===== src/rtl/reg_delay_ctrl_if.sv =====
// ---------------------------------------------------------------------------
// reg_delay_ctrl_if
// Handshake and status bundle for the register delay-line controller.
//
// Handshake rule (both ends of the pipe): a word moves across a boundary on a
// rising clock edge only when valid and ready are both high in the cycle
// before that edge. A valid word is held stable until it is taken. Ready may
// depend combinationally on the opposite-side ready (never on valid).
//
// Signals
//   in_valid / in_ready    upstream word present / controller accepts it
//   out_valid / out_ready  last stage live / downstream takes it
//   stage_en   [DEPTH]     load enable for each external data register
//   flush                  synchronous clear of every valid bit
//   drain                  request to stop accepting and empty the pipe
//   drain_done             one-cycle pulse when a drain completes
//   occ        [CNT_WIDTH] registered count of live stages
//   busy                   controller is not idle
//   dbg_state  [2]         FSM state (0 idle, 1 active, 2 drain)
//   dbg_valid  [DEPTH]     per-stage valid vector
//
// Modports
//   slave  : the controller itself
//   master : the surrounding datapath / environment
// ---------------------------------------------------------------------------
interface reg_delay_ctrl_if #(
  parameter int DEPTH     = 3,
  parameter int CNT_WIDTH = 2
);
  logic                 in_valid;
  logic                 in_ready;
  logic                 out_valid;
  logic                 out_ready;
  logic [DEPTH-1:0]     stage_en;
  logic                 flush;
  logic                 drain;
  logic                 drain_done;
  logic [CNT_WIDTH-1:0] occ;
  logic                 busy;
  logic [1:0]           dbg_state;
  logic [DEPTH-1:0]     dbg_valid;

  modport slave (
    input  in_valid, out_ready, flush, drain,
    output in_ready, out_valid, stage_en, drain_done, occ, busy,
           dbg_state, dbg_valid
  );

  modport master (
    output in_valid, out_ready, flush, drain,
    input  in_ready, out_valid, stage_en, drain_done, occ, busy,
           dbg_state, dbg_valid
  );
endinterface


===== src/rtl/reg_delay_ctrl.sv =====
// ---------------------------------------------------------------------------
// reg_delay_ctrl
// Valid/ready controller for a DEPTH-stage register delay line. The data
// registers live in the datapath: stage k loads from stage k-1 (stage 0 from
// the input word) whenever stage_en[k] is high. This block tracks one valid
// bit per stage so bubbles collapse toward the output and back-pressure
// stalls exactly the stages that cannot move. It also supports flush and a
// drain sequence, and reports a registered occupancy count.
//
// Ports
//   clk    rising-edge clock
//   reset  asynchronous, active-high; clears all state immediately
//   bus    reg_delay_ctrl_if.slave (handshake, enables, status, debug)
// ---------------------------------------------------------------------------
module reg_delay_ctrl #(
  parameter int DEPTH     = 3,
  parameter int CNT_WIDTH = 2
) (
  input  logic             clk,
  input  logic             reset,
  reg_delay_ctrl_if.slave  bus
);

  typedef enum logic [1:0] {
    IDLE   = 2'd0,
    ACTIVE = 2'd1,
    DRAIN  = 2'd2
  } state_t;

  state_t               state;
  state_t               state_next;
  logic [DEPTH-1:0]     v;
  logic [DEPTH-1:0]     v_next;
  logic [DEPTH-1:0]     rdy;
  logic [CNT_WIDTH-1:0] occ_q;
  logic [CNT_WIDTH-1:0] occ_next;
  logic                 drain_q;
  logic                 drain_rise;
  logic                 drain_done_q;
  logic                 done_next;
  logic                 accept;

  // Drain is edge-detected so a request held high after completion does not
  // start a second drain.
  assign drain_rise = bus.drain & ~drain_q;

  // Ready chain from the output backwards: a stage can load if it is empty
  // or the stage after it is moving this cycle. Built with a running
  // accumulator so the vector never feeds back on itself.
  always_comb begin
    logic acc;
    rdy = '0;
    acc = bus.out_ready;
    for (int k = DEPTH - 1; k >= 0; k--) begin
      acc    = ~v[k] | acc;
      rdy[k] = acc;
    end
  end

  assign bus.stage_en = rdy & {DEPTH{~bus.flush}};

  // Input is also refused in the cycle a drain is requested, so the pipe
  // starts shrinking immediately rather than one cycle later.
  assign bus.in_ready = rdy[0] & ~bus.flush & (state != DRAIN) & ~drain_rise;
  assign accept       = bus.in_valid & bus.in_ready;

  // Next valid vector: enabled stages shift, stalled stages hold.
  always_comb begin
    v_next = v;
    if (bus.flush) begin
      v_next = '0;
    end else begin
      if (rdy[0]) v_next[0] = accept;
      for (int k = 1; k < DEPTH; k++) begin
        if (rdy[k]) v_next[k] = v[k-1];
      end
    end
  end

  // Occupancy is the popcount of the next valid vector, so it is exact and
  // bounded by DEPTH.
  always_comb begin
    occ_next = '0;
    for (int k = 0; k < DEPTH; k++) begin
      occ_next = occ_next + CNT_WIDTH'(v_next[k]);
    end
  end

  // FSM next state and drain completion. Flush wins over drain; a flush
  // during (or together with) a drain counts as completing it.
  always_comb begin
    state_next = state;
    done_next  = 1'b0;
    if (bus.flush) begin
      state_next = IDLE;
      done_next  = (state == DRAIN) | drain_rise;
    end else if (drain_rise && (state != DRAIN)) begin
      if (v_next == '0) begin
        state_next = IDLE;
        done_next  = 1'b1;
      end else begin
        state_next = DRAIN;
      end
    end else begin
      unique case (state)
        IDLE: begin
          if (v_next != '0) state_next = ACTIVE;
        end
        ACTIVE: begin
          if (v_next == '0) state_next = IDLE;
        end
        DRAIN: begin
          if (v_next == '0) begin
            state_next = IDLE;
            done_next  = 1'b1;
          end
        end
        default: state_next = IDLE;
      endcase
    end
  end

  always_ff @(posedge clk or posedge reset) begin
    if (reset) begin
      state        <= IDLE;
      v            <= '0;
      occ_q        <= '0;
      drain_q      <= 1'b0;
      drain_done_q <= 1'b0;
    end else begin
      state        <= state_next;
      v            <= v_next;
      occ_q        <= occ_next;
      drain_q      <= bus.drain;
      drain_done_q <= done_next;
    end
  end

  assign bus.out_valid  = v[DEPTH-1];
  assign bus.occ        = occ_q;
  assign bus.busy       = (state != IDLE);
  assign bus.drain_done = drain_done_q;
  assign bus.dbg_state  = state;
  assign bus.dbg_valid  = v;

endmodule


===== src/flat_wrapper.sv =====
// flat-port wrapper written by rule: the top's interface ports become plain ports
module reg_delay_ctrl_flat 
#(
  parameter int DEPTH     = 3,
  parameter int CNT_WIDTH = 2
)
  (clk, reset, bus_in_valid, bus_out_ready, bus_flush, bus_drain, bus_in_ready, bus_out_valid, bus_stage_en, bus_drain_done, bus_occ, bus_busy, bus_dbg_state, bus_dbg_valid);
  reg_delay_ctrl_if #(.DEPTH(DEPTH), .CNT_WIDTH(CNT_WIDTH)) bus_i ();
  input  logic clk;
  input  logic reset;
  input wire logic [$bits(bus_i.in_valid)-1:0] bus_in_valid;
  input wire logic [$bits(bus_i.out_ready)-1:0] bus_out_ready;
  input wire logic [$bits(bus_i.flush)-1:0] bus_flush;
  input wire logic [$bits(bus_i.drain)-1:0] bus_drain;
  output wire logic [$bits(bus_i.in_ready)-1:0] bus_in_ready;
  output wire logic [$bits(bus_i.out_valid)-1:0] bus_out_valid;
  output wire logic [$bits(bus_i.stage_en)-1:0] bus_stage_en;
  output wire logic [$bits(bus_i.drain_done)-1:0] bus_drain_done;
  output wire logic [$bits(bus_i.occ)-1:0] bus_occ;
  output wire logic [$bits(bus_i.busy)-1:0] bus_busy;
  output wire logic [$bits(bus_i.dbg_state)-1:0] bus_dbg_state;
  output wire logic [$bits(bus_i.dbg_valid)-1:0] bus_dbg_valid;
  assign bus_i.in_valid = bus_in_valid;
  assign bus_i.out_ready = bus_out_ready;
  assign bus_i.flush = bus_flush;
  assign bus_i.drain = bus_drain;
  assign bus_in_ready = bus_i.in_ready;
  assign bus_out_valid = bus_i.out_valid;
  assign bus_stage_en = bus_i.stage_en;
  assign bus_drain_done = bus_i.drain_done;
  assign bus_occ = bus_i.occ;
  assign bus_busy = bus_i.busy;
  assign bus_dbg_state = bus_i.dbg_state;
  assign bus_dbg_valid = bus_i.dbg_valid;
  reg_delay_ctrl #(.DEPTH(DEPTH), .CNT_WIDTH(CNT_WIDTH)) u_core (.clk(clk), .reset(reset), .bus(bus_i));
endmodule

===== config.mk =====
export PLATFORM = asap7
export DESIGN_NAME = reg_delay_ctrl_flat
export DESIGN_NICKNAME = d
export VERILOG_FILES = /design/src/rtl/reg_delay_ctrl_if.sv /design/src/rtl/reg_delay_ctrl.sv /design/src/flat_wrapper.sv
export SDC_FILE = /design/constraint.sdc
export NUM_CORES = 1
export LEC_CHECK = 0
export BUFFER_PORTS_ARGS = -buffer_cell BUFx2_ASAP7_75t_R
export CAP_MARGIN = 30
export CORE_MARGIN = 1.2
export CORE_UTILIZATION = 44
export CORNER = TC
export DETAILED_ROUTE_END_ITERATION = 7
export HOLD_SLACK_MARGIN = 10.0
export PLACE_DENSITY = 0.73
export SYNTH_ARGS = -nofsm -noshare
export SYNTH_HDL_FRONTEND = slang
export SYNTH_SLANG_ARGS = --single-unit

===== constraint.sdc =====
# times in ps, capacitances in fF
create_clock -name clk -period 250 [get_ports clk]
set_clock_uncertainty 10 [all_clocks]
set_input_delay 75 -clock clk [delete_from_list [all_inputs] [get_ports clk]]
set_output_delay 75 -clock clk [all_outputs]
set_load 10 [all_outputs]

## Word level (Yosys, flattened, before mapping)

Index checks and enable logic that the tools add are counted.

- Bitwise operators: 16
- Multipliers: 0
- Add/subtract/negate cells: 2
- Mux-type cells: 14
- Order comparisons: 0
- Div/mod/pow operators: 0
- Equality and inequality tests: 5
- Shifts and indexed selects: 0
- Reduce and logical (&&, ||, !) cells: 7

Operators by type and width:

| kind | count |
|---|---|
| two-way mux 2 bit | 5 |
| two-way mux 1 bit | 7 |
| inverter 1 bit | 6 |
| AND 1 bit | 5 |
| inequality test 4 x 1 -> 1 bit, second input constant | 1 |
| inequality test 4 x 2 -> 1 bit, second input constant | 1 |
| OR 1 bit | 4 |
| one-hot mux 2 bit (2 select lines) | 1 |
| AND 3 bit | 1 |
| zero test 3 bit | 1 |
| two-way mux 3 bit | 1 |
| nonzero test 3 bit | 1 |
| adder 1 x 1 -> 2 bit | 1 |
| adder 2 x 1 -> 2 bit | 1 |
| == test 2 x 1 -> 1 bit, second input constant | 1 |
| == test 2 bit, second input constant | 1 |
| zero test 2 bit | 1 |
| inequality test 2 bit, second input constant | 1 |
| AND reduction 2 bit | 1 |
| nonzero test 2 bit | 1 |
| OR reduction 2 bit | 1 |
| logical AND 1 bit | 1 |

- Output and inout bits: 14
- Memories kept: 0
- Memory bits (read-only): 0
- Input bits: 6
- Register bits: 9
- Word-level logic and storage cells: 49
- Bits in writable memories: 0
- Bits in latches: 0

## Depth between registers and ports, before layout

Gate-level depths: netlist of the first run.

- Depth in word-level cells: 15
- Mapped depth: 6
- Gate-level depth less buffers: 5

## Worst setup path after synthesis of the first run

No wires, ideal clock.

- Path type: register to output
- Start point: reg u_core.state[0], in the netlist u_core.bus.dbg_state[0]
- End point: out bus_in_ready
- Arrival time: 222.3 ps
- Data required time: 165.0 ps
- Path buffers: 0
- Setup slack: -57.3 ps
- Stages on the path, launching flop included: 4
- Cells stage by stage: DFFASRHQNx1 INVx1 OA21x2 AND3x1

- Cells in the longest elaborated chain, start to end: 3

RTL lines:

| element | RTL line | source |
|---|---|---|
| from (decl) | reg_delay_ctrl.sv:30 | `state_t state;` |
| from (signal assigned) | reg_delay_ctrl.sv:131 | `state <= state_next;` |
| inequality test 2 bit | reg_delay_ctrl.sv:64 | `assign bus.in_ready = rdy[0] & ~bus.flush & (state != DRAIN) & ~drain_rise;` |
| AND 1 bit (2 in a row) | reg_delay_ctrl.sv:64 |  |
| to (decl) | flat_wrapper.sv:15 | `output wire logic [$bits(bus_i.in_ready)-1:0] bus_in_ready;` |

No other way between the ends.

## Final worst setup path of the first run

- Start point: reg u_core.v[2], in the netlist u_core.bus.dbg_valid[2]
- End point: out bus_stage_en[0]

- Cells in the longest elaborated chain, start to end: 5

RTL lines:

| element | RTL line | source |
|---|---|---|
| from (decl) | reg_delay_ctrl.sv:32 | `logic [DEPTH-1:0] v;` |
| from (signal assigned) | reg_delay_ctrl.sv:132 | `v <= v_next;` |
| inverter 1 bit | reg_delay_ctrl.sv:55 | `acc = ~v[k] \| acc;` |
| OR 1 bit (3 in a row) | reg_delay_ctrl.sv:55 |  |
| AND 3 bit | reg_delay_ctrl.sv:60 | `assign bus.stage_en = rdy & {DEPTH{~bus.flush}};` |
| to (decl) | flat_wrapper.sv:17 | `output wire logic [$bits(bus_i.stage_en)-1:0] bus_stage_en;` |

No other way between the ends.

==> results.json, run 1 <==
{
  "coreArea_um2": 15.5,
  "syn_area_um2": 7.58,
  "layout_commonest_cell": "BUFx2",
  "hold_path.class": "input pin to register",
  "yosysWarnings": 1,
  "critical-path-slowest-cell": "DFFASRHQNx1",
  "die_w_um": 6.55,
  "pwr-share-clk_pct": 29.1,
  "grt_max_degree": 10,
  "crit_required_ps": 165,
  "synth_fa_ha_area_share_pct": 1.73,
  "fin_cells": 121,
  "setup_viol": 6,
  "synth_xor_area_share_pct": 4.42,
  "nNetsFinal": 100,
  "vdd_drop_max_mv": 2.13,
  "overflow": 0,
  "yosysSeqAreaShare_pct": 45.0,
  "leakage_nw": 10.3,
  "die_h_um": 6.55,
  "ctsLongestPathBuffers": 2,
  "wl_per_cell_um": 1.28,
  "cell_internal_pwr_uw": 63.7,
  "p_switching_uw": 43.6,
  "dp_hpwl_um": 117,
  "synth_comb_area_leader": "simple AND/OR/NAND/NOR gates",
  "start_util_pct": 48.9,
  "fillerInstances": 87,
  "h-tree-depth": 1,
  "worst_pin_slew_ps": 76.2,
  "start_kind": "register",
  "status": "finished with violations",
  "fin_tns_setup_ps": -185,
  "power_density_nw_per_um2": 9130,
  "pwr-share-seq_pct": 29.5,
  "synthSimpleGateAreaFrac_pct": 17.7,
  "wl_m2_um": 53,
  "highest_layer": "M5",
  "path_max_fanout": 3,
  "fmax_mhz": 3380,
  "drtIter0Drc": 12,
  "slew-limit-headroom_pct": 76.2,
  "finalCritPeriodShare_pct": 118,
  "syn_area_per_cell_um2": 0.135,
  "n_antenna_cell": 0,
  "m4WireLength_um": 19,
  "max_stage_delay_ps": 61,
  "dp.cells": 113,
  "clock-sinks": 9,
  "seq_area_um2": 3.41,
  "synth-seq-cells": 9,
  "fin_ws_ps": -46.2,
  "cts_buffers": 3,
  "path_clk_slew_ps": 20,
  "arrival_ps": 211,
  "combPwrFrac_pct": 41.3,
  "die-area_um2": 42.9,
  "num_rows": 14,
  "synth_compound_area_share_pct": 15.4,
  "via_count": 621,
  "dr.pass1.iters": 2,
  "synth.distinct_cells": 21,
  "final_layout_size_suffix_gt1_share_pct": 55.9,
  "clk_latency_ps": 39,
  "grt_pass1_vias": 606,
  "switching_share_pct": 40.6,
  "drt_wl_total_um": 155,
  "period_needed_ps": 296,
  "violations": "setup timing",
  "gp_congestion": 0.474,
  "ys.flop_type": "DFFASRHQNx1",
  "path_class": "register to primary output",
  "ios": 20,
  "wl_m3_um": 72,
  "cts-root-buf": "BUFx2",
  "area_growth_pct": 55.0,
  "ant_nets": 0,
  "grt_pass1_wl_um": 255,
  "holdBufCountCts": 0,
  "maxSlewViolCount": 0,
  "cts_tree": "built",
  "async_reset_ff_share_pct": 100,
  "crit_path_cell_trace": "OR2x2, OR3x1, AND2x2, BUFx6f",
  "portBuffers": 19,
  "drc": 0,
  "rsz0062_at_grt": "yes",
  "cap_violations": 0,
  "grt_use_total_pct": 4.89,
  "syn-instance-count": 56,
  "via_per_inst": 5.13,
  "layout_common_cells": "BUFx2 (15), BUFx3 (11), DFFASRHQNx1 (9), TIEHIx1 (9), INVx1 (7)",
  "endpoint_kind": "primary output",
  "hold_viol": 0,
  "multiInputGateArea_um2": 3.06
}
[layout make-up]
class / instances / area share, %
multi-input cells: 28 / 26.1
tie cells: 9 / 3.35
flip-flops and latches: 9 / 29.0
well taps: 28 / 6.95
inverters: 12 / 5.46
clock buffers: 4 / 2.48
repair buffers: 31 / 26.7
[cell usage after synthesis, types with 2 or more instances]
| cell type | count | area, um2 |
|---|---|---|
| INVx1 | 11 | 0.481 |
| DFFASRHQNx1 | 9 | 3.41 |
| NAND2x1 | 5 | 0.437 |
| BUFx2 | 4 | 0.292 |
| OA21x2 | 4 | 0.408 |
| AOI21x1 | 3 | 0.350 |
| AND2x2 | 2 | 0.175 |
| AND3x1 | 2 | 0.175 |
| AND4x1 | 2 | 0.204 |
| BUFx6f | 2 | 0.292 |
| OR3x1 | 2 | 0.175 |
[power groups by stage]
| stage | Clock, mW | Combinational (mW) | Sequential (mW) |
|---|---|---|---|
| 5_1_grt | 0.0334 | 0.0461 | 0.0318 |
| 4_1_cts | 0.0313 | 0.0435 | 0.0317 |
| 2_1_floorplan | 0 | 0.0304 | 0.0324 |
| 6_report | 0.0313 | 0.0444 | 0.0317 |
| 3_5_place_dp | 0 | 0.0386 | 0.0325 |
| 3_3_place_gp | 0 | 0.0385 | 0.0324 |
[per-layer routing]
layer	GRT usage [%]	vias up
M2	9.54	326
M3	8.83	48
M5	2.77	0
M1	-	234
M6	0	0
M7	0	-
M4	3.10	13
[sequential cells by signal, summed over array words and instances (netlist names)]
| signal | count |
|---|---|
| u_core.bus.drain_done | 1 |
| u_core.bus.occ | 2 |
| u_core.bus.dbg_state | 2 |
| u_core.drain_q | 1 |
| u_core.bus.dbg_valid | 3 |
[timing repair]
action	CTS	global route
setup buffers	3	2
resized for setup	26	3
hold endpoints to repair	0	0
setup endpoints to repair	8	10
pin swaps	3	2
[critical path, delay by kind of cell, from the launching register on]
kind / cells / cell delay [ps]
buffers and inverters: 1 / 22
DFF: 1 / 61
and+or+nand+nor: 3 / 89
[through the flow]
stage,power [mW],worst slack [ps],hold slack (ps),utilization [%],instance area [um2]
global placement,0.0709,-45.3,61.5,66.7,10.4
detailed placement,0.0711,-45.5,62.3,66.7,10.4
CTS,0.107,-47.1,28.0,74.1,11.5
finish,0.107,-46.2,27.6,75.8,11.8
global route,0.111,-54.1,26.0,75.8,11.8
floorplan,0.0629,-27.6,54.6,-,7.98
[cell families (layout without fill, tap and decap cells)]
kind of cell | after synthesis | count (layout)
AOI/OAI and AO/OA | 10 | 10
xor gates and xnor gates | 2 | 2
adders and majority gates | 1 | 1
buffers and inverters | 18 | 47
DFF | 9 | 9
other | 1 | 9
and+or+nand+nor | 15 | 15
[path summary, 6_finish.rpt]
check / start / end / slack, ps / depth (start not counted)
min in group asynchronous: reset / u_core.bus.dbg_state[1] / 38 / 2
max reg2reg: u_core.bus.dbg_state[1] / u_core.bus.occ[0] / 3 / 6
max in group asynchronous: reset / u_core.bus.dbg_valid[1] / 170 / 2
min reg2reg: u_core.bus.dbg_state[1] / u_core.bus.dbg_state[0] / 58 / 1
min: bus_drain / u_core.drain_q / 28 / 1
max: u_core.bus.dbg_valid[2] / bus_stage_en[0] / -46 / 4
No activity file was read; power rests on OpenSTA's default activity.
==> run 2: changes to the inputs <==
BUFFER_PORTS_ARGS = -buffer_cell BUFx3_ASAP7_75t_R   (was -buffer_cell BUFx2_ASAP7_75t_R)
==> run 2 against run 1 <==
  * The flow still finishes with violations (setup timing)
  * Combinational power rose by 8.8%
  * Power up 4.1%
  * Cell count is 5.8% higher
  * Critical path depth unchanged
  * Sequential power about the same
  * Cell area is 6.2% higher
==> results.json, run 2 (synthesized netlist as in run 1, its figures left out) <==
{
  "dp_hpwl_um": 117,
  "path_clk_slew_ps": 19,
  "portBuffers": 19,
  "layout_commonest_cell": "BUFx3",
  "drc": 0,
  "fin_cells": 128,
  "coreArea_um2": 15.5,
  "critPathLaunch": "u_core.bus.dbg_valid[2]",
  "clock-sinks": 9,
  "gp_congestion": 0.480,
  "p_switching_uw": 45.0,
  "status": "finished with violations",
  "nNetsFinal": 107,
  "n_antenna_cell": 0,
  "placed_area_um2": 10.7,
  "power_density_nw_per_um2": 8960,
  "grt_max_degree": 10,
  "cts_buffers": 3,
  "grt_pass1_vias": 638,
  "leakage_nw": 11.7,
  "vdd_drop_max_mv": 3.02,
  "area_growth_pct": 64.6,
  "path_class": "register to primary output",
  "grt_pass1_wl_um": 286,
  "ant_nets": 0,
  "fmax_mhz": 3330,
  "combPwrFrac_pct": 43.2,
  "violations": "setup timing",
  "num_rows": 14,
  "hold_path.class": "input pin to register",
  "ios": 20,
  "cell_internal_pwr_uw": 66.8,
  "switching_share_pct": 40.3,
  "dr.pass1.iters": 2,
  "fillerInstances": 73,
  "overflow": 0,
  "via_count": 673,
  "hold_viol": 0,
  "die-area_um2": 42.9,
  "start_util_pct": 48.9,
  "ctsLongestPathBuffers": 2,
  "design_area_um2": 12.5,
  "clk_latency_ps": 39,
  "wl_per_cell_um": 1.39,
  "final_layout_size_suffix_gt1_share_pct": 59.0,
  "setup_viol": 6,
  "holdBufCountCts": 0,
  "fin_ws_ps": -50.2,
  "cap_violations": 0,
  "start_kind": "register",
  "period_needed_ps": 300,
  "hp-start": "bus_drain",
  "rr_startpoint": "u_core.bus.dbg_state[1]",
  "drt_wl_total_um": 178,
  "drtIter0Drc": 18,
  "cts-root-buf": "BUFx2",
  "die_h_um": 6.55,
  "layout_common_cells": "BUFx3 (30), DFFASRHQNx1 (9), TIEHIx1 (9), INVx1 (7), BUFx6f (5)",
  "endpoint_kind": "primary output",
  "largest_register_ffs": 3,
  "die_w_um": 6.55,
  "finalCritPeriodShare_pct": 120,
  "h-tree-depth": 1,
  "pwr-share-seq_pct": 28.5,
  "pwr-share-clk_pct": 28.3,
  "worst_pin_slew_ps": 75.8,
  "maxSlewViolCount": 0,
  "slew-limit-headroom_pct": 76.3,
  "cts_tree": "built",
  "path_max_fanout": 3,
  "via_per_inst": 5.26,
  "rsz0062_at_grt": "yes",
  "dp.cells": 114,
  "arrival_ps": 215,
  "crit_required_ps": 165,
  "grt_use_total_pct": 5.50
}
## run 2: metal layers
metal  GRT usage [%]  wire [um]
M7                 0          0
M6                 0          0
M5              2.97         11
M4              3.00         19
M3              9.66         85
M2              11.6         62
## run 2: metrics by stage
stage	hold WS [ps]	setup WS [ps]	power, mW	util [%]	TNS, ps
after floorplan	54.6	-27.6	0.0629	-	-61.6
after global placement	65.1	-37.4	0.0738	68.7	-130
after detailed placement	65.0	-37.6	0.0740	68.7	-129
after CTS	26.5	-48.2	0.109	76.6	-186
after global routing	24.7	-55.9	0.116	80.5	-239
final	26.4	-50.2	0.112	80.5	-197
## run 2: worst paths after layout
check / endpoint / slack, ps / cells after the start
worst max-delay path: bus_stage_en[0] / -50 / 4
worst min-delay path: u_core.drain_q / 26 / 1
worst max register to register: u_core.bus.occ[0] / 5 / 7
worst min register to register: u_core.bus.dbg_state[0] / 69 / 2
max in group asynchronous: u_core.bus.dbg_valid[0] / 174 / 2
min in group asynchronous: u_core.bus.occ[1] / 37 / 2
## run 2: area by class of cell
cell class,count,area [um2],share of cell area (%)
clock buffer,4,0.292,2.34
tie,9,0.394,3.15
multi-input combinational,28,3.06,24.5
inverter,12,0.656,5.26
tap,28,0.816,6.54
sequential,9,3.41,27.3
timing repair buffer,38,3.85,30.8
## run 2: repair_timing
item / CTS / global route
setup buffers: 5 / 6
cloned: 0 / 0
pin swaps: 2 / 2
gates resized for setup: 17 / 4
endpoints found under the setup margin: 7 / 10
## run 2: power by group through the flow
stage | clock [mW] | combinational [mW] | sequential [mW]
floorplan | 0 | 0.0304 | 0.0324
global placement | 0 | 0.0411 | 0.0327
detailed placement | 0 | 0.0413 | 0.0327
CTS | 0.0313 | 0.0455 | 0.0321
global route | 0.0335 | 0.0501 | 0.0320
finish | 0.0316 | 0.0483 | 0.0319
## run 2: worst max-delay path, stage by stage, from the launching register on
cell and delay (ps):
DFFASRHQNx1 62, OR2x2 29, OR3x1 36, AND2x2 26, BUFx6f 22
==> run 3: changes to the inputs <==
CTS_BUF_LIST = BUFx16f_ASAP7_75t_R   (was unset)
==> run 3 against run 2 <==
  * The run still ends with setup timing unresolved
  * Cell count decreased by 3.1%
  * Flip-flop and latch count did not move
  * Non-clock buffer count fell by 4
  * Utilization increased by 0.66 points
  * Cell area rose by 0.82%
  * Sequential share of layout area fell by 0.22 points
  * Count of clock-buffer cells in the layout shrank 1
  * Die area unchanged
  * Sequential power grew 1%
  * Clock power grew to 3.4 times the previous value
  * Worst hold slack gained 8.6 ps
  * Global-route usage about the same
  * Critical endpoint unchanged
==> results.json, run 3 (synthesized netlist as in run 1, its figures left out) <==
{
  "dr.pass1.iters": 2,
  "grt_pass1_vias": 646,
  "rr_startpoint": "u_core.bus.dbg_state[1]",
  "cts_tree": "built",
  "grt_max_degree": 10,
  "largest_register_ffs": 3,
  "die_h_um": 6.55,
  "worst_pin_slew_ps": 78.9,
  "r2r_end": "u_core.bus.occ[0]",
  "final_layout_size_suffix_gt1_share_pct": 55.2,
  "setup_viol": 5,
  "finalCritPeriodShare_pct": 116,
  "clock-sinks": 9,
  "crit_required_ps": 165,
  "cts_buffers": 3,
  "hold_path.class": "input pin to register",
  "num_rows": 14,
  "violations": "setup timing",
  "via_per_inst": 5.23,
  "clk_latency_ps": 34,
  "path_class": "register to primary output",
  "m4WireLength_um": 19,
  "period_needed_ps": 290,
  "leakage_nw": 11.7,
  "power_density_nw_per_um2": 14600,
  "overflow": 0,
  "fin_ws_ps": -39.5,
  "h-tree-depth": 1,
  "fmax_mhz": 3450,
  "ctsLongestPathBuffers": 2,
  "cap_violations": 0,
  "rrSetupSlack_ps": 8,
  "wl_m3_um": 84,
  "via_count": 649,
  "gp_congestion": 0.480,
  "slew-limit-headroom_pct": 75.4,
  "cts-root-buf": "BUFx16f",
  "start_kind": "register",
  "portBuffers": 19,
  "use_m4_pct": 2.60,
  "start_util_pct": 48.9,
  "busiest_layer": "M2",
  "die-area_um2": 42.9,
  "whs_path_depth": 1,
  "grt_use_m3_pct": 10.2,
  "whs_endpoint": "u_core.drain_q",
  "nNetsFinal": 103,
  "endpoint_kind": "primary output",
  "layout_common_cells": "BUFx3 (27), DFFASRHQNx1 (9), TIEHIx1 (9), INVx1 (8)",
  "path_clk_slew_ps": 8,
  "fillerInstances": 71,
  "placed_area_um2": 10.7,
  "dp_slack_ps": -37.6,
  "status": "finished with violations",
  "arrival_ps": 205,
  "n_antenna_cell": 0,
  "drt_wl_total_um": 174,
  "ant_nets": 0,
  "hold_viol": 0,
  "hp-start": "bus_drain",
  "coreArea_um2": 15.5,
  "wl_m2_um": 61,
  "area_growth_pct": 66.0,
  "die_w_um": 6.55,
  "use_m2_pct": 11.2,
  "vdd_drop_max_mv": 5.05,
  "maxSlewViolCount": 0,
  "drc": 0,
  "design_area_um2": 12.6,
  "path_max_fanout": 3,
  "rr_worst_depth": 7,
  "rsz0062_at_grt": "yes",
  "dp.cells": 114,
  "layout_commonest_cell": "BUFx3",
  "ios": 20,
  "wl_per_cell_um": 1.40,
  "fin_cells": 124,
  "dp_hpwl_um": 117,
  "grt_use_total_pct": 5.54,
  "grt_pass1_wl_um": 286,
  "drtIter0Drc": 9
}
## run 3: worst max path at each step
stage / start / end / depth (start not counted)
after CTS: u_core.bus.dbg_valid[2] / bus_stage_en[0] / 4
after detailed placement: bus_out_ready / bus_stage_en[0] / 5
after global placement: bus_out_ready / bus_stage_en[0] / 5
after global routing: u_core.bus.dbg_valid[2] / bus_stage_en[1] / 4
final: u_core.bus.dbg_valid[2] / bus_stage_en[0] / 4
after floorplan: bus_out_ready / bus_stage_en[0] / 4
## run 3: final cells by class
cell class                      count  area (um2)  area share [%]
Sequential cell                     9        3.41            27.1
Timing Repair Buffer               34        3.32            26.4
Multi-Input combinational cell     28        3.00            23.9
Clock buffer                        3       0.962            7.65
Tap cell                           28       0.816            6.49
Inverter                           12       0.627            4.98
Tie cell                            9       0.394            3.13
Clock inverter                      1      0.0437           0.348
## run 3: timing repair
action / 4_1_cts / 5_1_grt
setup buffers: 5 / 2
pin swaps: 2 / 1
gates resized for setup: 10 / 5
cloned: 0 / 0
setup endpoints to repair: 7 / 8
hold buffers: 0 / 0
## run 3: metal layers
layer	part of all wire, %	vias up
M4	11	13
M3	48	49
M1	-	239
M7	0	-
M6	0	0
M2	35	348
M5	5.2	0
## run 3: report_power, final
group | internal [mW] | switching (mW)
Sequential | 0.0309 | 0.00144
Clock | 0.0834 | 0.0225
Combinational | 0.0182 | 0.0274
## run 3: worst max-delay path: stages (launching register included)
cell	delay, ps
DFFASRHQNx1	58
OR2x2	29
OR3x1	35
AND2x2	25
BUFx6f	22
## run 3: per-stage QoR
| step | setup TNS (ps) | hold slack (ps) | utilization (%) | total power [mW] |
|---|---|---|---|---|
| after global routing | -176 | 34.8 | 81.1 | 0.188 |
| final | -152 | 35.0 | 81.1 | 0.184 |
| after detailed placement | -129 | 65.0 | 68.7 | 0.0740 |
| after CTS | -153 | 34.7 | 79.9 | 0.183 |
| after global placement | -130 | 65.1 | 68.7 | 0.0738 |
| after floorplan | -61.6 | 54.6 | - | 0.0629 |
